This run uses the ASAP7 PDK with modified .lib files. The gates' delay, capacitance and power values were changed, so the results differ from those of the original ASAP7. The other PDK files (.lef, .gds, wire RC) are unchanged.

File: config.mk
export PLATFORM = asap7
export DESIGN_NAME = reg_file_scoreboard
export DESIGN_NICKNAME = d
export VERILOG_FILES = /design/src/rtl/reg_file_scoreboard.sv
export SDC_FILE = /design/constraint.sdc
export NUM_CORES = 1
export LEC_CHECK = 0
export BUFFER_PORTS_ARGS = -buffer_cell BUFx3_ASAP7_75t_R
export CORE_MARGIN = 2
export CORE_UTILIZATION = 57
export CORNER = WC
export CTS_CLUSTER_DIAMETER = 8
export DETAILED_ROUTE_END_ITERATION = 10
export PLACE_DENSITY = 0.79
export SYNTH_ARGS = -nofsm -noshare
export SYNTH_HDL_FRONTEND = slang
export SYNTH_SLANG_ARGS = --single-unit
export WC_NLDM_LIB_FILES = /design/modified/asap7sc7p5t_AO_RVT_SS_nldm_211120.lib /design/modified/asap7sc7p5t_INVBUF_RVT_SS_nldm_220122.lib /design/modified/asap7sc7p5t_OA_RVT_SS_nldm_211120.lib /design/modified/asap7sc7p5t_SIMPLE_RVT_SS_nldm_211120.lib /design/modified/asap7sc7p5t_SEQ_RVT_SS_nldm_220123.lib
File: constraint.sdc
# times in ps, capacitances in fF
create_clock -name clock -period 630 [get_ports clock]
set_input_delay 0 -clock clock [delete_from_list [all_inputs] [get_ports clock]]
set_output_delay 0 -clock clock [all_outputs]
set_load 5 [all_outputs]
File: src/rtl/reg_file_scoreboard.sv
// Register file with one writeback port, two write-first bypassed read ports
// and a per-register busy scoreboard; an init sweep zeroes the array after reset.
module reg_file_scoreboard #(
  parameter int DATA_W = 16,
  parameter int ADDR_W = 4
) (
  input  logic              clock,
  input  logic              reset,
  input  logic [ADDR_W-1:0] rs1,
  input  logic [ADDR_W-1:0] rs2,
  output logic [DATA_W-1:0] reg1,
  output logic [DATA_W-1:0] reg2,
  output logic              busy1,
  output logic              busy2,
  input  logic              wb_en,
  input  logic [ADDR_W-1:0] rd_wb,
  input  logic [DATA_W-1:0] wb_data,
  input  logic              issue_en,
  input  logic [ADDR_W-1:0] rd_issue,
  output logic              ready,
  output logic [ADDR_W:0]   pending
);

  localparam int NUM_REG = 2 ** ADDR_W;

  typedef enum logic {INIT, RUN} state_t;

  state_t              state_q, state_d;
  logic [ADDR_W-1:0]   ptr_q, ptr_d;
  logic [NUM_REG-1:0]  busy_q, busy_d;
  logic [ADDR_W:0]     pending_q, pending_d;
  logic [DATA_W-1:0]   regs_q [NUM_REG];

  logic                we;
  logic [ADDR_W-1:0]   waddr;
  logic [DATA_W-1:0]   wdata;
  logic                run;
  logic                wb_hit;
  logic                issue_hit;
  logic                inc;
  logic                dec;

  assign run       = (state_q == RUN);
  assign wb_hit    = run && wb_en && (rd_wb != '0);
  assign issue_hit = run && issue_en && (rd_issue != '0);

  always_comb begin
    state_d = state_q;
    ptr_d   = ptr_q;
    we      = 1'b0;
    waddr   = rd_wb;
    wdata   = wb_data;
    if (state_q == INIT) begin
      we    = 1'b1;
      waddr = ptr_q;
      wdata = '0;
      ptr_d = ptr_q + 1'b1;
      if (ptr_q == ADDR_W'(NUM_REG - 1)) state_d = RUN;
    end else begin
      we = wb_hit;
    end
  end

  // Issue is applied after writeback so a same-cycle new producer keeps the bit set.
  always_comb begin
    busy_d = busy_q;
    if (wb_hit)    busy_d[rd_wb]    = 1'b0;
    if (issue_hit) busy_d[rd_issue] = 1'b1;
    inc       = |(busy_d & ~busy_q);
    dec       = |(busy_q & ~busy_d);
    pending_d = pending_q + (ADDR_W + 1)'(inc) - (ADDR_W + 1)'(dec);
  end

  always_ff @(posedge clock) begin
    if (reset) begin
      state_q   <= INIT;
      ptr_q     <= '0;
      busy_q    <= '0;
      pending_q <= '0;
    end else begin
      state_q   <= state_d;
      ptr_q     <= ptr_d;
      busy_q    <= busy_d;
      pending_q <= pending_d;
    end
  end

  // Data array carries no reset so it can map onto RAM; the sweep clears it.
  always_ff @(posedge clock) begin
    if (!reset && we) regs_q[waddr] <= wdata;
  end

  function automatic logic [DATA_W:0] read_port(
    input logic [ADDR_W-1:0] rs,
    input logic [DATA_W-1:0] stored,
    input logic              stored_busy
  );
    logic [DATA_W:0] r;
    r = '0;
    if (run && rs != '0) begin
      if (wb_en && rd_wb == rs) begin
        r[DATA_W-1:0] = wb_data;
        r[DATA_W]     = (issue_en && rd_issue == rs) ? stored_busy : 1'b0;
      end else begin
        r = {stored_busy, stored};
      end
    end
    return r;
  endfunction

  always_comb begin
    {busy1, reg1} = read_port(rs1, regs_q[rs1], busy_q[rs1]);
    {busy2, reg2} = read_port(rs2, regs_q[rs2], busy_q[rs2]);
  end

  assign ready   = run;
  assign pending = pending_q;

endmodule

File: asap7_excerpts/config.mk
# From asap7/config.mk (excerpt)
# A value set with ?= is a default, which the design's own settings replace.
export DONT_USE_CELLS          = *x1p*_ASAP7* *xp*_ASAP7*
export DONT_USE_CELLS          += SDF* ICG*
export MIN_ROUTING_LAYER       ?= M2
export MIN_CLK_ROUTING_LAYER   ?= M4
export MAX_ROUTING_LAYER       ?= M7
File: asap7_excerpts/tech.lef
# From asap7/lef/asap7_tech_1x_201209.lef (excerpt)
LAYER M1
  TYPE ROUTING ;
  DIRECTION VERTICAL ;
  PITCH 0.036 ;
  WIDTH 0.018 ;
END M1
LAYER M2
  TYPE ROUTING ;
  DIRECTION HORIZONTAL ;
  WIDTH 0.018 ;
  PITCH 0.045 0.036 ;
END M2
LAYER M3
  TYPE ROUTING ;
  DIRECTION VERTICAL ;
  PITCH 0.036 ;
  WIDTH 0.018 ;
END M3
LAYER M4
  TYPE ROUTING ;
  DIRECTION HORIZONTAL ;
  PITCH 0.048 ;
  WIDTH 0.024 ;
END M4
LAYER M5
  TYPE ROUTING ;
  DIRECTION VERTICAL ;
  PITCH 0.048 ;
  WIDTH 0.024 ;
END M5
LAYER M6
  TYPE ROUTING ;
  DIRECTION HORIZONTAL ;
  PITCH 0.064 ;
  WIDTH 0.032 ;
END M6
LAYER M7
  TYPE ROUTING ;
  DIRECTION VERTICAL ;
  PITCH 0.064 ;
  WIDTH 0.032 ;
  TYPE ROUTING ;
  DIRECTION VERTICAL ;
END M7
# From asap7/lef/asap7sc7p5t_28_R_1x_220121a.lef (excerpt)
SITE asap7sc7p5t
  CLASS CORE ;
  SIZE 0.054 BY 0.270 ;
END asap7sc7p5t
File: asap7_excerpts/setRC.tcl
# From asap7/setRC.tcl (excerpt)
# Resistance in kohm and capacitance in fF, per um of wire. Final timing uses extracted values instead.
set_layer_rc -layer M2 -resistance 4.62311E-02 -capacitance 1.84542E-01
set_layer_rc -layer M3 -resistance 3.63251E-02 -capacitance 1.53955E-01
set_layer_rc -layer M4 -resistance 2.03083E-02 -capacitance 1.89434E-01
set_layer_rc -layer M5 -resistance 1.93005E-02 -capacitance 1.71593E-01
set_layer_rc -layer M6 -resistance 1.18619E-02 -capacitance 1.76146E-01
set_layer_rc -layer M7 -resistance 1.25311E-02 -capacitance 1.47030E-01
set_wire_rc -signal -resistance 3.23151E-02 -capacitance 1.73323E-01
set_wire_rc -clock -resistance 5.13971E-02 -capacitance 1.44549E-01
File: asap7_excerpts/modified/cells.lib
/* modified .lib (not the original values) */
/* An excerpt, not the whole library; the values are the modified ones that the flow read. Cells:
   for some kinds of gate, the type with the most instances after synthesis of the first run. Some
   cells of the worst setup path after layout of the first run are included. Some of that path's
   arcs have their delay table, with only the index points near the path's slews and loads. Of an
   arc's conditions, only those that set its delay on the path are kept. The other tables are
   samples, cut to their first index points. All files have the units and conditions of the first.
   Everything else is left out. */
/* /design/modified/asap7sc7p5t_AO_RVT_SS_nldm_211120.lib (modified) */
library (asap7sc7p5t_AO_RVT_SS_nldm_211120) {
  delay_model : table_lookup;
  capacitive_load_unit (1,ff);
  leakage_power_unit : "1pW";
  time_unit : "1ps";
  voltage_unit : "1V";
  nom_voltage : 0.63;
  lu_table_template (delay_template_7x7_x1) {
    variable_1 : input_net_transition;
    variable_2 : total_output_net_capacitance;
  }
  power_lut_template (power_template_7x7_x1) {
    variable_1 : input_transition_time;
    variable_2 : total_output_net_capacitance;
  }
  cell (AO21x1_ASAP7_75t_R) {
    area : 0.08748;
    leakage_power () {
      value : 1467.92;
    }
    pin (Y) {
      direction : output;
      function : "(A1 * A2) + (B)";
      timing () {
        related_pin : "A1";
        timing_sense : positive_unate;
        timing_type : combinational;
        cell_rise (delay_template_7x7_x1) {
          index_1 ("5, 10, 20");
          index_2 ("0.72, 1.44, 2.88");
          values ( \
            "28.4553, 34.5103, 45.6662", \
            "29.9114, 35.9701, 47.1243", \
            "32.7278, 38.7469, 49.9048" \
          );
        }
      }
      internal_power () {
        related_pin : "B";
        when : "(!A1 * !A2)";
        rise_power (power_template_7x7_x1) {
          index_1 ("5, 10, 20");
          index_2 ("0.72, 1.44");
          values ( \
            "0.0685309, 0.0707791", \
            "0.0665458, 0.068881", \
            "0.062896, 0.0649621" \
          );
        }
      }
    }
    pin (A1) {
      direction : input;
      capacitance : 0.452765;
    }
    pin (A2) {
      direction : input;
      capacitance : 0.464862;
    }
    pin (B) {
      direction : input;
      capacitance : 0.465644;
    }
  }
}
/* /design/modified/asap7sc7p5t_INVBUF_RVT_SS_nldm_220122.lib (modified) */
library (asap7sc7p5t_INVBUF_RVT_SS_nldm_211120) {
  lu_table_template (delay_template_7x7_x1) {
    variable_1 : input_net_transition;
    variable_2 : total_output_net_capacitance;
  }
  cell (BUFx2_ASAP7_75t_R) {
    area : 0.0729;
    leakage_power () {
      value : 2168.78;
    }
    pin (Y) {
      direction : output;
      function : "A";
    }
    pin (A) {
      direction : input;
      capacitance : 0.41533;
    }
  }
  cell (BUFx3_ASAP7_75t_R) {
    area : 0.08748;
    pin (Y) {
      direction : output;
      function : "A";
      timing () {
        related_pin : "A";
        timing_sense : positive_unate;
        timing_type : combinational;
        cell_rise (delay_template_7x7_x1) {
          index_1 ("10, 20, 40, 80");
          index_2 ("1.44, 2.88");
          values ( \
            "24.7879, 28.7723", \
            "28.7717, 32.7297", \
            "35.8795, 39.8831", \
            "46.1634, 50.3322" \
          );
        }
      }
    }
    pin (A) {
      direction : input;
      capacitance : 0.48192;
    }
  }
  cell (INVx1_ASAP7_75t_R) {
    area : 0.04374;
    leakage_power () {
      value : 1046.59;
    }
    pin (Y) {
      direction : output;
      function : "!A";
    }
    pin (A) {
      direction : input;
      capacitance : 0.526677;
    }
  }
  cell (INVx6_ASAP7_75t_R) {
    area : 0.11664;
    pin (Y) {
      direction : output;
      function : "!A";
      timing () {
        related_pin : "A";
        timing_sense : negative_unate;
        timing_type : combinational;
        cell_rise (delay_template_7x7_x1) {
          index_1 ("20, 40, 80, 160");
          index_2 ("5.76, 11.52, 23.04");
          values ( \
            "21.6756, 29.9001, 46.4339", \
            "28.8875, 39.6453, 56.3932", \
            "38.1076, 53.3104, 75.2477", \
            "50.2727, 71.2409, 101.737" \
          );
        }
      }
    }
    pin (A) {
      direction : input;
      capacitance : 2.94104;
    }
  }
}
/* /design/modified/asap7sc7p5t_OA_RVT_SS_nldm_211120.lib (modified) */
library (asap7sc7p5t_OA_RVT_SS_nldm_211120) {
  lu_table_template (delay_template_7x7_x1) {
    variable_1 : input_net_transition;
    variable_2 : total_output_net_capacitance;
  }
  power_lut_template (power_template_7x7_x1) {
    variable_1 : input_transition_time;
    variable_2 : total_output_net_capacitance;
  }
  cell (OA211x2_ASAP7_75t_R) {
    area : 0.11664;
    leakage_power () {
      value : 3973.15;
    }
    pin (Y) {
      direction : output;
      function : "(A1 * B * C) + (A2 * B * C)";
      internal_power () {
        related_pin : "C";
        when : "(!A1 * A2 * B)";
        rise_power (power_template_7x7_x1) {
          index_1 ("5, 10, 20");
          index_2 ("1.44, 2.88, 5.76");
          values ( \
            "0.0951746, 0.0976688, 0.101215", \
            "0.0947272, 0.0972286, 0.100808", \
            "0.0939391, 0.0966392, 0.100168" \
          );
        }
      }
    }
    pin (A1) {
      direction : input;
      capacitance : 0.362014;
    }
    pin (A2) {
      direction : input;
      capacitance : 0.385122;
    }
    pin (B) {
      direction : input;
      capacitance : 0.291954;
    }
    pin (C) {
      direction : input;
      capacitance : 0.300125;
    }
  }
  cell (OAI21x1_ASAP7_75t_R) {
    area : 0.11664;
    pin (Y) {
      direction : output;
      function : "(!A1 * !A2) + (!B)";
      timing () {
        related_pin : "A2";
        timing_sense : negative_unate;
        timing_type : combinational;
        cell_fall (delay_template_7x7_x1) {
          index_1 ("20, 40, 80");
          index_2 ("0.72, 1.44");
          values ( \
            "13.4285, 16.425", \
            "16.997, 20.4562", \
            "22.171, 26.6762" \
          );
        }
      }
    }
    pin (A1) {
      direction : input;
      capacitance : 0.822592;
    }
    pin (A2) {
      direction : input;
      capacitance : 0.699494;
    }
    pin (B) {
      direction : input;
      capacitance : 0.934048;
    }
  }
}
/* /design/modified/asap7sc7p5t_SIMPLE_RVT_SS_nldm_211120.lib (modified) */
library (asap7sc7p5t_SIMPLE_RVT_SS_nldm_211120) {
  lu_table_template (delay_template_7x7_x1) {
    variable_1 : input_net_transition;
    variable_2 : total_output_net_capacitance;
  }
  cell (AND2x2_ASAP7_75t_R) {
    area : 0.08748;
    leakage_power () {
      value : 3929.72;
    }
    pin (Y) {
      direction : output;
      function : "(A * B)";
    }
    pin (A) {
      direction : input;
      capacitance : 0.304297;
    }
    pin (B) {
      direction : input;
      capacitance : 0.333464;
    }
  }
  cell (AND5x2_ASAP7_75t_R) {
    area : 0.2916;
    pin (Y) {
      direction : output;
      function : "(A * B * C * D * E)";
      timing () {
        related_pin : "E";
        timing_sense : positive_unate;
        timing_type : combinational;
        cell_rise (delay_template_7x7_x1) {
          index_1 ("10, 20, 40");
          index_2 ("5.76, 11.52, 23.04");
          values ( \
            "94.4327, 120.426, 168.34", \
            "97.4318, 123.518, 171.383", \
            "102.356, 128.374, 176.288" \
          );
        }
      }
    }
    pin (A) {
      direction : input;
      capacitance : 0.632954;
    }
    pin (B) {
      direction : input;
      capacitance : 0.60187;
    }
    pin (C) {
      direction : input;
      capacitance : 0.620374;
    }
    pin (D) {
      direction : input;
      capacitance : 0.59975;
    }
    pin (E) {
      direction : input;
      capacitance : 0.590288;
    }
  }
  cell (FAx1_ASAP7_75t_R) {
    area : 0.20412;
    leakage_power () {
      value : 4023.7;
    }
    pin (CON) {
      direction : output;
      function : "(!A * !B) + (!A * !CI) + (!B * !CI)";
      timing () {
        related_pin : "CI";
        timing_sense : negative_unate;
        timing_type : combinational;
        when : "(!A * B)";
        cell_rise (delay_template_7x7_x1) {
          index_1 ("20, 40");
          index_2 ("1.44, 2.88");
          values ( \
            "30.3217, 43.9407", \
            "34.7046, 48.4619" \
          );
        }
      }
    }
    pin (SN) {
      direction : output;
      function : "(A * B * !CI) + (A * !B * CI) + (!A * B * CI) + (!A * !B * !CI)";
    }
    pin (A) {
      direction : input;
      capacitance : 1.17699;
    }
    pin (B) {
      direction : input;
      capacitance : 1.28784;
    }
    pin (CI) {
      direction : input;
      capacitance : 0.97727;
    }
  }
  cell (NAND2x1_ASAP7_75t_R) {
    area : 0.08748;
    leakage_power () {
      value : 1101.49;
    }
    pin (Y) {
      direction : output;
      function : "(!A) + (!B)";
      timing () {
        related_pin : "A";
        timing_sense : negative_unate;
        timing_type : combinational;
        cell_rise (delay_template_7x7_x1) {
          index_1 ("5, 10");
          index_2 ("0.72, 1.44");
          values ( \
            "11.1712, 14.7134", \
            "12.3983, 15.9709" \
          );
        }
      }
    }
    pin (A) {
      direction : input;
      capacitance : 0.628931;
    }
    pin (B) {
      direction : input;
      capacitance : 0.628622;
    }
  }
  cell (NOR2x1_ASAP7_75t_R) {
    area : 0.08748;
    leakage_power () {
      value : 1798.86;
    }
    pin (Y) {
      direction : output;
      function : "(!A * !B)";
      timing () {
        related_pin : "A";
        timing_sense : negative_unate;
        timing_type : combinational;
        cell_rise (delay_template_7x7_x1) {
          index_1 ("5, 10, 20");
          index_2 ("0.72, 1.44");
          values ( \
            "12.9686, 17.2932", \
            "14.4864, 18.8431", \
            "17.114, 21.5033" \
          );
        }
      }
    }
    pin (A) {
      direction : input;
      capacitance : 0.68635;
    }
    pin (B) {
      direction : input;
      capacitance : 0.697627;
    }
  }
  cell (OR3x1_ASAP7_75t_R) {
    area : 0.08748;
    leakage_power () {
      value : 1634.37;
    }
    pin (Y) {
      direction : output;
      function : "(A) + (B) + (C)";
    }
    pin (A) {
      direction : input;
      capacitance : 0.378934;
    }
    pin (B) {
      direction : input;
      capacitance : 0.352523;
    }
    pin (C) {
      direction : input;
      capacitance : 0.352883;
    }
  }
  cell (OR5x1_ASAP7_75t_R) {
    area : 0.11664;
    pin (Y) {
      direction : output;
      function : "(A) + (B) + (C) + (D) + (E)";
      timing () {
        related_pin : "E";
        timing_sense : positive_unate;
        timing_type : combinational;
        cell_rise (delay_template_7x7_x1) {
          index_1 ("20, 40");
          index_2 ("0.72, 1.44");
          values ( \
            "30.7079, 35.772", \
            "37.6139, 42.6185" \
          );
        }
      }
    }
    pin (A) {
      direction : input;
      capacitance : 0.33331;
    }
    pin (B) {
      direction : input;
      capacitance : 0.29997;
    }
    pin (C) {
      direction : input;
      capacitance : 0.298904;
    }
    pin (D) {
      direction : input;
      capacitance : 0.299787;
    }
    pin (E) {
      direction : input;
      capacitance : 0.325452;
    }
  }
  cell (XNOR2x2_ASAP7_75t_R) {
    area : 0.16038;
    leakage_power () {
      value : 4263.95;
    }
    pin (Y) {
      direction : output;
      function : "(A * B) + (!A * !B)";
      timing () {
        related_pin : "B";
        timing_sense : negative_unate;
        timing_type : combinational;
        when : "!A";
        cell_rise (delay_template_7x7_x1) {
          index_1 ("5, 10, 20");
          index_2 ("1.44, 2.88");
          values ( \
            "43.0119, 48.2981", \
            "44.2567, 49.5466", \
            "47.2487, 52.5304" \
          );
        }
      }
    }
    pin (A) {
      direction : input;
      capacitance : 0.667621;
    }
    pin (B) {
      direction : input;
      capacitance : 0.635505;
    }
  }
}
/* /design/modified/asap7sc7p5t_SEQ_RVT_SS_nldm_220123.lib (modified) */
library (asap7sc7p5t_SEQ_RVT_SS_nldm_220123) {
  lu_table_template (delay_template_7x7) {
    variable_1 : input_net_transition;
    variable_2 : total_output_net_capacitance;
  }
  power_lut_template (passive_power_template_7x1) {
    variable_1 : input_transition_time;
  }
  cell (DFFHQNx1_ASAP7_75t_R) {
    area : 0.2916;
    leakage_power () {
      value : 3746.41;
    }
    pin (QN) {
      direction : output;
      function : "IQN";
      timing () {
        related_pin : "CLK";
        timing_sense : non_unate;
        timing_type : rising_edge;
        cell_fall (delay_template_7x7) {
          index_1 ("10, 20, 40");
          index_2 ("2.88, 5.76");
          values ( \
            "77.4069, 93.4046", \
            "80.4387, 96.4429", \
            "86.1764, 102.183" \
          );
        }
      }
    }
    pin (CLK) {
      direction : input;
      capacitance : 0.375176;
      internal_power () {
        when : "(!D * !QN)";
        fall_power (passive_power_template_7x1) {
          index_1 ("5, 10, 20");
          values ( \
            "0.28432, 0.282995, 0.280414" \
          );
        }
      }
    }
    pin (D) {
      direction : input;
      capacitance : 0.44077;
    }
    ff (IQN,IQNN) {
      clocked_on : "CLK";
      next_state : "!D";
    }
  }
}
Results with the modified .lib:
## Cells and area after synthesis of the first run, for the excerpt's cell types

Cells by type:

| cell type | number | area (µm²) |
|---|---|---|
| OA211x2 | 304 | 35.459 |
| AO21x1 | 293 | 25.632 |
| DFFHQNx1 | 281 | 81.940 |
| NOR2x1 | 269 | 23.532 |
| NAND2x1 | 246 | 21.520 |
| BUFx2 | 240 | 17.496 |
| INVx1 | 147 | 6.430 |
| OR3x1 | 145 | 12.685 |
| AND2x2 | 72 | 6.299 |
| OAI21x1 | 36 | 4.199 |
| XNOR2x2 | 8 | 1.283 |
| OR5x1 | 5 | 0.583 |
| BUFx3 | 4 | 0.350 |
| AND5x2 | 2 | 0.583 |
| FAx1 | 1 | 0.204 |
| INVx6 | 1 | 0.117 |
| other types (24) | 159 | 17.044 |
| all cells | 2,213 | 255.354 |

## Cell delays on the worst setup path of the routed design of the first run

With extracted wires. A load is pins plus wire; the timer also models wire resistance, so a delay can differ from the table's value at that load.

- Path type: flip-flop to flip-flop
- Launch clock arrival: 154.2 ps

Arc by arc:

| cell type | arc | transitions | wire delay to the input (ps) | input transition (ps) | load capacitance (fF) | cell delay (ps) |
|---|---|---|---|---|---|---|
| DFFHQNx1 | CLK->QN | rise->fall | 0.0 | 21.9 | 4.71 | 91.0 |
| INVx6 | A->Y | fall->rise | 0.2 | 63.4 | 3.98 | 30.1 |
| BUFx3 | A->Y | rise->rise | 0.5 | 35.3 | 1.53 | 34.4 |
| AND2x2 | A->Y | rise->rise | 0.2 | 15.5 | 1.72 | 40.6 |
| AND3x2 | A->Y | rise->rise | 0.1 | 26.6 | 1.97 | 60.2 |
| OR5x1 | E->Y | rise->rise | 0.2 | 33.4 | 0.86 | 36.3 |
| AND5x2 | E->Y | rise->rise | 0.1 | 18.9 | 2.15 | 80.8 |
| AND3x4 | C->Y | rise->rise | 0.1 | 37.7 | 1.45 | 56.3 |
| OAI21x1 | A2->Y | rise->fall | 0.2 | 22.7 | 1.02 | 15.2 |
| FAx1 | CI->CON | fall->rise | 0.1 | 25.3 | 1.74 | 34.3 |
| XNOR2x2 | B->Y | rise->fall | 0.1 | 61.4 | 0.69 | 63.2 |
| XNOR2x2 | B->Y | fall->rise | 0.1 | 15.1 | 0.45 | 42.2 |
| AND2x2 | B->Y | rise->rise | 0.0 | 15.0 | 0.61 | 35.2 |

- Arrival time: 775.9 ps
- Required time: 767.6 ps
- Setup slack: -8.3 ps

Results with the modified .lib:
==> results of run 1 <==
## logic make-up after synthesis
kind of cell	synth area share
XOR/XNOR	0.01005
buffers and inverters	0.09901
adder cells (fa/ha/maj)	0.0007994
AO/OA/AOI/OAI	0.2774
flip-flops	0.3209
AND/OR/NAND/NOR	0.2918
## final cells by class
cell class | count | area, um2 | share of cell area
multi-input cells | 1533 | 148.8 | 0.5486
inverters | 151 | 6.794 | 0.02505
clock buffers | 60 | 8.544 | 0.03150
flip-flops and latches | 281 | 81.94 | 0.3021
repair buffers | 226 | 20.00 | 0.07375
clock inverters | 9 | 0.6707 | 0.002473
well taps | 154 | 4.491 | 0.01656
## placed cells by master (no fill, tap or decap), types with 10 or more instances in the layout
cell type,instances
OA211x2,304
AO21x1,293
DFFHQNx1,281
NOR2x1,268
NAND2x1,246
INVx1,145
OR3x1,145
BUFx3,122
BUFx2,91
AND2x2,64
AND3x1,61
OAI21x1,36
BUFx8,36
OA21x2,23
BUFx6f,21
AOI21x1,12
AND2x4,10
AND4x1,10
## synth_stat cells (5+ instances only)
cell | number | area, um2
INVx1 | 147 | 6.430
AND4x1 | 10 | 1.021
OA211x2 | 304 | 35.46
OA21x2 | 23 | 2.347
NAND2x1 | 246 | 21.52
AOI21x1 | 12 | 1.400
AO21x1 | 293 | 25.63
XOR2x2 | 8 | 1.283
BUFx2 | 240 | 17.50
NOR2x1 | 269 | 23.53
XNOR2x2 | 8 | 1.283
OR4x1 | 9 | 0.9185
AND3x1 | 63 | 5.511
OR3x1 | 145 | 12.68
AND2x2 | 72 | 6.299
AO32x1 | 5 | 0.5832
OAI21x1 | 36 | 4.199
OR5x1 | 5 | 0.5832
DFFHQNx1 | 281 | 81.94
## routing by layer
metal	track usage	part of all wire
M2	0.2704	0.32
M3	0.2395	0.49
M4	0.03638	0.16
M5	0.02435	0.029
M6	0	0
M7	0	0
## worst max-delay path, stage by stage (launching register included)
cell      delay (ps)
DFFHQNx1          91
INVx6             30
BUFx3             34
AND2x2            41
AND3x2            60
OR5x1             36
AND5x2            81
AND3x4            56
OAI21x1           15
FAx1              34
XNOR2x2           63
XNOR2x2           42
AND2x2            35
## sequential cells by signal, summed over array words and instances (netlist names)
signal,flops
pending,5
regs_q,256
ptr_q,4
busy_q,15
ready,1
## path summary, 6_finish.rpt
kind | from | endpoint | slack (ps) | cells after the start
setup / recovery | ready$_SDFF_PP0_ | pending[2]$_SDFF_PP0_ | -8 | 12
hold / removal | rd_wb[1] | busy_q[9]$_SDFF_PP0_ | 13 | 6
setup reg to reg | ready$_SDFF_PP0_ | pending[2]$_SDFF_PP0_ | -8 | 12
hold reg to reg | regs_q[0][10]$_DFFE_PP_ | regs_q[0][10]$_DFFE_PP_ | 65 | 1
## where the power goes
| group | internal, mW | switching (mW) | total, mW |
|---|---|---|---|
| logic | 0.114 | 0.0930 | 0.210 |
| registers | 0.316 | 0.0353 | 0.352 |
| clock network | 0.209 | 0.142 | 0.351 |
## what timing repair did
action	4_1_cts	5_1_grt
hold endpoints to repair	263	0
hold buffers	80	0
setup endpoints to repair	2	81
resized for setup	2	15
setup buffers	2	7
pin swaps	2	5
==> results.sh, run 1 <==
export IMPL_status="complete, but fails checks"
export IMPL_violations="negative setup slack"
export IMPL_synth_ff_type="DFFHQNx1"
export IMPL_grt_max_degree=79
export IMPL_pre_cts_ws_ps=-14.70
export IMPL_wl_m2_mm=2.106
export IMPL_drv_cap=0
export IMPL_num_vias=20474
export IMPL_dieWidth_um=25.17
export IMPL_setup_violations=2
export IMPL_layout_drive_gt1_share=0.3226
export IMPL_end_kind="register"
export IMPL_grt_pass1_vias=17976
export IMPL_fin_skew_ps=10.71
export IMPL_cts_root_buf="BUFx4"
export IMPL_hold_path_class="in -> reg"
export IMPL_final_core_util=0.6195
export IMPL_grt_pass1_wl_mm=9.732
export IMPL_wl_per_cell_um=2.699
export IMPL_min_period_over_period=1.013
export IMPL_hold_ws_ps=13.26
export IMPL_dp_cells=2256
export IMPL_wirelength_mm=6.516
export IMPL_synthArstFlopShare=0
export IMPL_numCtsBuffers=40
export IMPL_synth_seq_cells=281
export IMPL_worstSetupPathType="reg -> reg"
export IMPL_worstMarginPinSlew_ps=245.3
export IMPL_dr_first_iter_drc_count=701
export IMPL_final_setup_tns_ps=-14.82
export IMPL_remaining_drc_errors=0
export IMPL_seq_area_frac_synth=0.3209
export IMPL_power_uw=913.4
export IMPL_std_cell_rows=77
export IMPL_core_area_um2=437.8
export IMPL_grt_overflow=0
export IMPL_crit_path_max_fanout=5
export IMPL_dpl_cell_area_um2=254.5
export IMPL_critical_path_required_ps=768
export IMPL_avgSynthCellArea_um2=0.1154
export IMPL_fin_area_um2=271.2
export IMPL_io_pins=76
export IMPL_dr_wl_m3_mm=3.171
export IMPL_cts_tree="built"
export IMPL_m4_length_mm=1.048
export IMPL_ir_worst_vdd_mv=1.521
export IMPL_clk_latency_ps=154
export IMPL_diodes=0
export IMPL_initial_utilization=0.5832
export IMPL_setup_ws_ps=-8.276
export IMPL_hold_violations=0
export IMPL_die_area_um2=633.3
export IMPL_htreeDepth=2
export IMPL_fillers=2237
export IMPL_vias_per_cell=8.481
export IMPL_finalNonFillerCells=2414
export IMPL_fin_crit_ps=638.3
export IMPL_syn_nets=2250
export IMPL_dp_hpwl_mm=3.951
export IMPL_rsz0062_at_grt="true"
export IMPL_start_kind="register"
export IMPL_netlist_instances=2213
export IMPL_slew_violations=0
export IMPL_max_slew_margin_rel=0.2333
export IMPL_leakagePower_nw=4499
export IMPL_fmax_ghz=1.567
export IMPL_clk_pin_slew_ps=24
export IMPL_area_growth_syn_to_layout_pct=6.218
export IMPL_synth_area_um2=255.4
export IMPL_cts_buffer_depth=3
export IMPL_gp_congestion=0.5943
export IMPL_synth_cell_types=40
export IMPL_arrival_ps=776
export IMPL_firstDrtPassIters=6
export IMPL_ant_nets=0
export IMPL_nNetsFinal=2270
export IMPL_grtUsageTotal=0.1177
export IMPL_cts_sinks=281
export IMPL_yosysWarnings=1
export IMPL_power_density_nw_per_um2=3367
export IMPL_port_buffers=75
export IMPL_die_h_um=25.17
Power figures use the tool's default switching activity.
==> inputs of run 2 (changes only) <==
--- a/config.mk
+++ b/config.mk
@@ -5,6 +5,7 @@
 export SDC_FILE = /design/constraint.sdc
 export NUM_CORES = 1
 export LEC_CHECK = 0
+export ABC_AREA = 1
 export BUFFER_PORTS_ARGS = -buffer_cell BUFx3_ASAP7_75t_R
 export CORE_MARGIN = 2
 export CORE_UTILIZATION = 57
Results with the modified .lib:
==> results.sh, run 2 <==
export IMPL_port_buffers=75
export IMPL_cts_sinks=281
export IMPL_seq_area_frac_synth=0.3088
export IMPL_wl_m2_mm=2.195
export IMPL_setup_violations=0
export IMPL_worstSetupPathType="reg -> reg"
export IMPL_num_vias=20234
export IMPL_dr_first_iter_drc_count=423
export IMPL_final_setup_tns_ps=0
export IMPL_layout_drive_gt1_share=0.2869
export IMPL_cts_tree="built"
export IMPL_gp_congestion=0.5904
export IMPL_wl_per_cell_um=2.677
export IMPL_routed_top_layer="M5"
export IMPL_fmax_ghz=1.650
export IMPL_fin_area_um2=277.8
export IMPL_numCtsBuffers=23
export IMPL_setup_ws_ps=23.80
export IMPL_m4_length_um=987
export IMPL_clk_latency_ps=133
export IMPL_synth_area_leaders="DFFHQNx1 (31%), AO21x1 (15%), NOR2x1 (12%)"
export IMPL_dieWidth_um=25.58
export IMPL_critical_path_required_ps=744
export IMPL_area_growth_syn_to_layout_pct=4.703
export IMPL_pre_cts_ws_ps=14.71
export IMPL_htreeDepth=1
export IMPL_ys_top_cells_by_count="AO21x1 (456), NOR2x1 (375), DFFHQNx1 (281)"
export IMPL_avgSynthCellArea_um2=0.1154
export IMPL_arrival_ps=720
export IMPL_final_common_cell="AO21x1"
export IMPL_netlist_instances=2299
export IMPL_end_kind="register"
export IMPL_power_density_nw_per_um2=3177
export IMPL_power_uw=882.6
export IMPL_diodes=0
export IMPL_grt_max_degree=103
export IMPL_yosysTopAreaCell="DFFHQNx1"
export IMPL_synth_cell_types=33
export IMPL_final_cell_mix="AO21x1 (456), NOR2x1 (375), DFFHQNx1 (281)"
export IMPL_firstDrtPassIters=4
export IMPL_fin_skew_ps=10.82
export IMPL_cts_root_buf="BUFx8"
export IMPL_ff2ff_setup_slack_ps=24
export IMPL_synthArstFlopShare=0
export IMPL_crit_path_max_fanout=4
export IMPL_slew_violations=0
export IMPL_dr_wl_m3_mm=3.191
export IMPL_status="finished, final reports clean"
export IMPL_ir_worst_vdd_mv=2.718
export IMPL_dp_hpwl_mm=4.077
export IMPL_dpl_cell_area_um2=263.1
export IMPL_drv_cap=0
export IMPL_core_area_um2=458.4
export IMPL_max_slew_margin_rel=0.05950
export IMPL_min_period_over_period=0.9622
export IMPL_clk_pin_slew_ps=21
export IMPL_remaining_drc_errors=0
export IMPL_worstMarginPinSlew_ps=301.0
export IMPL_die_area_um2=654.1
export IMPL_grt_pass1_vias=17779
export IMPL_synth_most_common_cell="AO21x1"
export IMPL_hold_violations=0
export IMPL_yosysWarnings=1
export IMPL_io_pins=76
export IMPL_fin_crit_ps=606.2
export IMPL_initial_utilization=0.5788
export IMPL_leakagePower_nw=4440
export IMPL_grt_pass1_wl_mm=9.784
export IMPL_largest_register="regs_q"
export IMPL_largest_reg_flops=256
export IMPL_rsz0062_at_grt="false"
export IMPL_hold_path_class="in -> reg"
export IMPL_ant_nets=0
export IMPL_grt_overflow=0
export IMPL_synth_seq_cells=281
export IMPL_nNetsFinal=2321
export IMPL_std_cell_rows=79
export IMPL_synth_area_um2=265.4
export IMPL_cts_buffer_depth=3
export IMPL_vias_per_cell=8.242
export IMPL_netlist_area_leader_share=0.3088
export IMPL_syn_nets=2336
export IMPL_start_kind="register"
export IMPL_synth_ff_type="DFFHQNx1"
export IMPL_grtUsageTotal=0.1169
export IMPL_die_h_um=25.58
export IMPL_wirelength_mm=6.571
==> run 2: cell count changes in the layout (fill, tap and decap cells not counted), moves of 51 or more <==
cell / change
OA21x2: +181
OA211x2: -173
NOR2x1: +107
AND3x1: -51
AO21x1: +163
OR3x1: -141
==> run 2: worst paths after layout <==
| check | cells after the start | start | end |
|---|---|---|---|
| worst max register to register | 17 | ready$_SDFF_PP0_ | pending[2]$_SDFF_PP0_ |
| worst min-delay path | 4 | wb_data[15] | regs_q[14][15]$_DFFE_PP_ |
| worst min register to register | 1 | regs_q[0][13]$_DFFE_PP_ | regs_q[0][13]$_DFFE_PP_ |
| worst max-delay path | 17 | ready$_SDFF_PP0_ | pending[2]$_SDFF_PP0_ |
==> run 2: through the flow <==
stage          hold WS (ps)  std cells    util
3_3_place_gp          57.53       2350  0.5739
2_1_floorplan         32.32       2299       -
5_1_grt               9.991       2455  0.6061
3_5_place_dp          57.01       2350  0.5739
4_1_cts               7.540       2452  0.6053
6_report              11.24       2455  0.6061
==> run 2: report_power, final <==
| part | total [mW] | internal (mW) | switching (mW) |
|---|---|---|---|
| registers | 0.334 | 0.305 | 0.0283 |
| logic | 0.192 | 0.0990 | 0.0898 |
| clock network | 0.357 | 0.208 | 0.149 |
==> run 2: cell families after synthesis <==
family / count (synthesis) / share of synthesized area
AOI/OAI and AO/OA: 891 / 0.3296
and+or+nand+nor: 738 / 0.2588
buffers and inverters: 375 / 0.09412
DFF: 281 / 0.3088
xor gates and xnor gates: 13 / 0.007912
adders and majority gates: 1 / 0.0007692
==> run 2: final cells by class <==
type | instances | area, um2
clock buffers | 26 | 7.246
clock inverters | 12 | 2.522
fillers | 2313 | 180.6
inverters | 153 | 7.042
multi-input cells | 1643 | 158.5
flip-flops and latches | 281 | 81.94
well taps | 158 | 4.607
repair buffers | 182 | 15.98
==> run 2: repair_timing <==
item	CTS	global route
gates resized for setup	0	2
endpoints found under the hold margin	255	0
endpoints found under the setup margin	0	2
hold buffers	64	0
setup buffers	0	3
==> run 2: critical path, cell delays in order (launching register included) <==
cell and delay [ps]:
DFFHQNx1 76, INVx3 33, NAND2x1 25, NOR2x1 38
BUFx2 51, NAND2x1 21, NAND3x1 19, NAND2x1 13
NOR2x1 15, NAND2x1 11, NOR2x1 33, XNOR2x1 44
NAND2x1 19, FAx1 37, XNOR2x2 65, AO21x1 38
INVx1 18, OA21x2 28
==> run 2: metal layers <==
metal,vias up,global-route usage
M1,7602,-
M6,0,0
M5,0,0.02381
M3,1620,0.2442
M7,-,0
M4,185,0.02628
M2,10827,0.2716
==> inputs of run 3 (changes only) <==
--- a/config.mk
+++ b/config.mk
@@ -8,11 +8,11 @@
 export ABC_AREA = 1
 export BUFFER_PORTS_ARGS = -buffer_cell BUFx3_ASAP7_75t_R
 export CORE_MARGIN = 2
-export CORE_UTILIZATION = 57
+export CORE_UTILIZATION = 60
 export CORNER = WC
 export CTS_CLUSTER_DIAMETER = 8
 export DETAILED_ROUTE_END_ITERATION = 10
-export PLACE_DENSITY = 0.79
+export PLACE_DENSITY = 0.8
 export SYNTH_ARGS = -nofsm -noshare
 export SYNTH_HDL_FRONTEND = slang
 export SYNTH_SLANG_ARGS = --single-unit
==> constraint.sdc (replaced) <==
# times in ps, capacitances in fF
create_clock -name clock -period 643 [get_ports clock]
set_input_delay 0 -clock clock [delete_from_list [all_inputs] [get_ports clock]]
set_output_delay 0 -clock clock [all_outputs]
set_load 5 [all_outputs]
Results with the modified .lib:
==> results.sh, run 3 (synthesis gave the netlist of run 2 again) <==
export IMPL_status="finished, final reports clean"
export IMPL_wl_per_cell_um=2.560
export IMPL_grt_pass1_vias=17498
export IMPL_cpMaxStageDelayCell="NAND2x1"
export IMPL_worstMarginPinSlew_ps=269.0
export IMPL_core_area_um2=435.6
export IMPL_gp_congestion=0.5738
export IMPL_dpl_cell_area_um2=262.7
export IMPL_area_growth_syn_to_layout_pct=4.808
export IMPL_ant_nets=0
export IMPL_worstSetupPathType="reg -> reg"
export IMPL_grtUsageTotal=0.1199
export IMPL_fin_skew_ps=11.00
export IMPL_pre_cts_ws_ps=37.16
export IMPL_grt_max_degree=97
export IMPL_dp_hpwl_mm=3.975
export IMPL_numCtsBuffers=39
export IMPL_clk_latency_ps=153
export IMPL_final_common_cell="AO21x1"
export IMPL_wl_m2_mm=2.208
export IMPL_std_cell_rows=77
export IMPL_remaining_drc_errors=0
export IMPL_largest_register="regs_q"
export IMPL_crit_path_max_fanout=14
export IMPL_power_density_nw_per_um2=3078
export IMPL_port_buffers=75
export IMPL_min_period_over_period=0.9488
export IMPL_fin_crit_ps=610.1
export IMPL_die_area_um2=626.5
export IMPL_path_cells="INVx2 -> NAND2x1 -> NOR2x1 -> NAND2x1 -> NOR3x1 -> NOR2x1 -> NAND2x1 -> NOR2x1 -> XNOR2x1 -> NAND2x1 -> FAx1 -> XNOR2x2 -> AO21x1 -> INVx1 -> OA21x2"
export IMPL_final_cell_mix="AO21x1 (456), NOR2x1 (375), DFFHQNx1 (281)"
export IMPL_cts_buffer_depth=3
export IMPL_hold_path_class="in -> reg"
export IMPL_initial_utilization=0.6092
export IMPL_htreeDepth=2
export IMPL_dr_wl_m3_mm=3.189
export IMPL_rsz0062_at_grt="false"
export IMPL_diodes=0
export IMPL_grt_overflow=0
export IMPL_layout_drive_gt1_share=0.2990
export IMPL_cts_root_buf="BUFx4"
export IMPL_dieWidth_um=25.03
export IMPL_setup_ws_ps=32.90
export IMPL_max_slew_margin_rel=0.1594
export IMPL_cts_setup_buffers=0
export IMPL_end_kind="register"
export IMPL_wirelength_mm=6.386
export IMPL_final_setup_tns_ps=0
export IMPL_slew_violations=0
export IMPL_largest_reg_flops=256
export IMPL_fmax_ghz=1.639
export IMPL_cpPeakStageDelay_ps=77
export IMPL_fin_area_um2=278.1
export IMPL_ir_worst_vdd_mv=1.991
export IMPL_io_pins=76
export IMPL_start_kind="register"
export IMPL_arrival_ps=747
export IMPL_critical_path_required_ps=780
export IMPL_m4_length_um=867
export IMPL_drv_cap=0
export IMPL_firstDrtPassIters=4
export IMPL_hold_violations=0
export IMPL_clk_pin_slew_ps=23
export IMPL_dr_first_iter_drc_count=391
export IMPL_cts_sinks=281
export IMPL_nNetsFinal=2352
export IMPL_die_h_um=25.03
export IMPL_power_uw=856.1
export IMPL_cts_tree="built"
export IMPL_vias_per_cell=8.050
export IMPL_leakagePower_nw=4415
export IMPL_setup_violations=0
export IMPL_cpMostUsedCell="NAND2x1"
export IMPL_grt_pass1_wl_mm=9.609
export IMPL_num_vias=20085
[run 3: final timing paths]
| check | startpoint | endpoint | slack, ps | depth (start not counted) |
|---|---|---|---|---|
| worst max-delay path | ready$_SDFF_PP0_ | pending[2]$_SDFF_PP0_ | 33 | 15 |
| worst min-delay path | rd_issue[3] | busy_q[7]$_SDFF_PP0_ | 10 | 7 |
| worst max register to register | ready$_SDFF_PP0_ | pending[2]$_SDFF_PP0_ | 33 | 15 |
| worst min register to register | regs_q[0][2]$_DFFE_PP_ | regs_q[0][2]$_DFFE_PP_ | 65 | 1 |
[run 3: cell type report]
cell class / instances / area (um2)
fillers: 2232 / 157.5
clock buffers: 61 / 8.748
inverters: 153 / 6.998
multi-input cells: 1643 / 158.4
flip-flops and latches: 281 / 81.94
clock inverters: 6 / 0.3645
well taps: 154 / 4.491
repair buffers: 197 / 17.13
[run 3: per-layer routing]
layer / part of all wire / GRT usage / vias up
M1: - / - / 7677
M2: 0.35 / 0.2836 / 10710
M3: 0.50 / 0.2560 / 1549
M4: 0.14 / 0.02201 / 147
M5: 0.019 / 0.01551 / 2
M6: 0 / 0 / 0
M7: 0 / 0 / -
[run 3: power by group]
part	internal [mW]	switching [mW]
sequential	0.298	0.0276
clock	0.207	0.133
combinational	0.0975	0.0881
[run 3: worst max-delay path: cells and delay by family (launching register included)]
family,cells,cell delay [ps]
buffers and inverters,2,47
AND/OR/NAND/NOR,8,261
XOR/XNOR,2,109
flip-flops,1,71
AO/OA/AOI/OAI,2,65
adder cells (fa/ha/maj),1,38
[run 3: repair_timing]
item                                   CTS  global route
resized for setup                        0             0
hold buffers                            85             2
endpoints found under the hold margin  260            10
[run 3: stage by stage]
step,utilization,instances,hold slack (ps)
finish,0.6385,2495,10.34
global route,0.6385,2495,3.935
CTS,0.6381,2493,0.9680
detailed placement,0.6030,2341,59.50
global placement,0.6030,2341,57.68
floorplan,-,2299,32.32
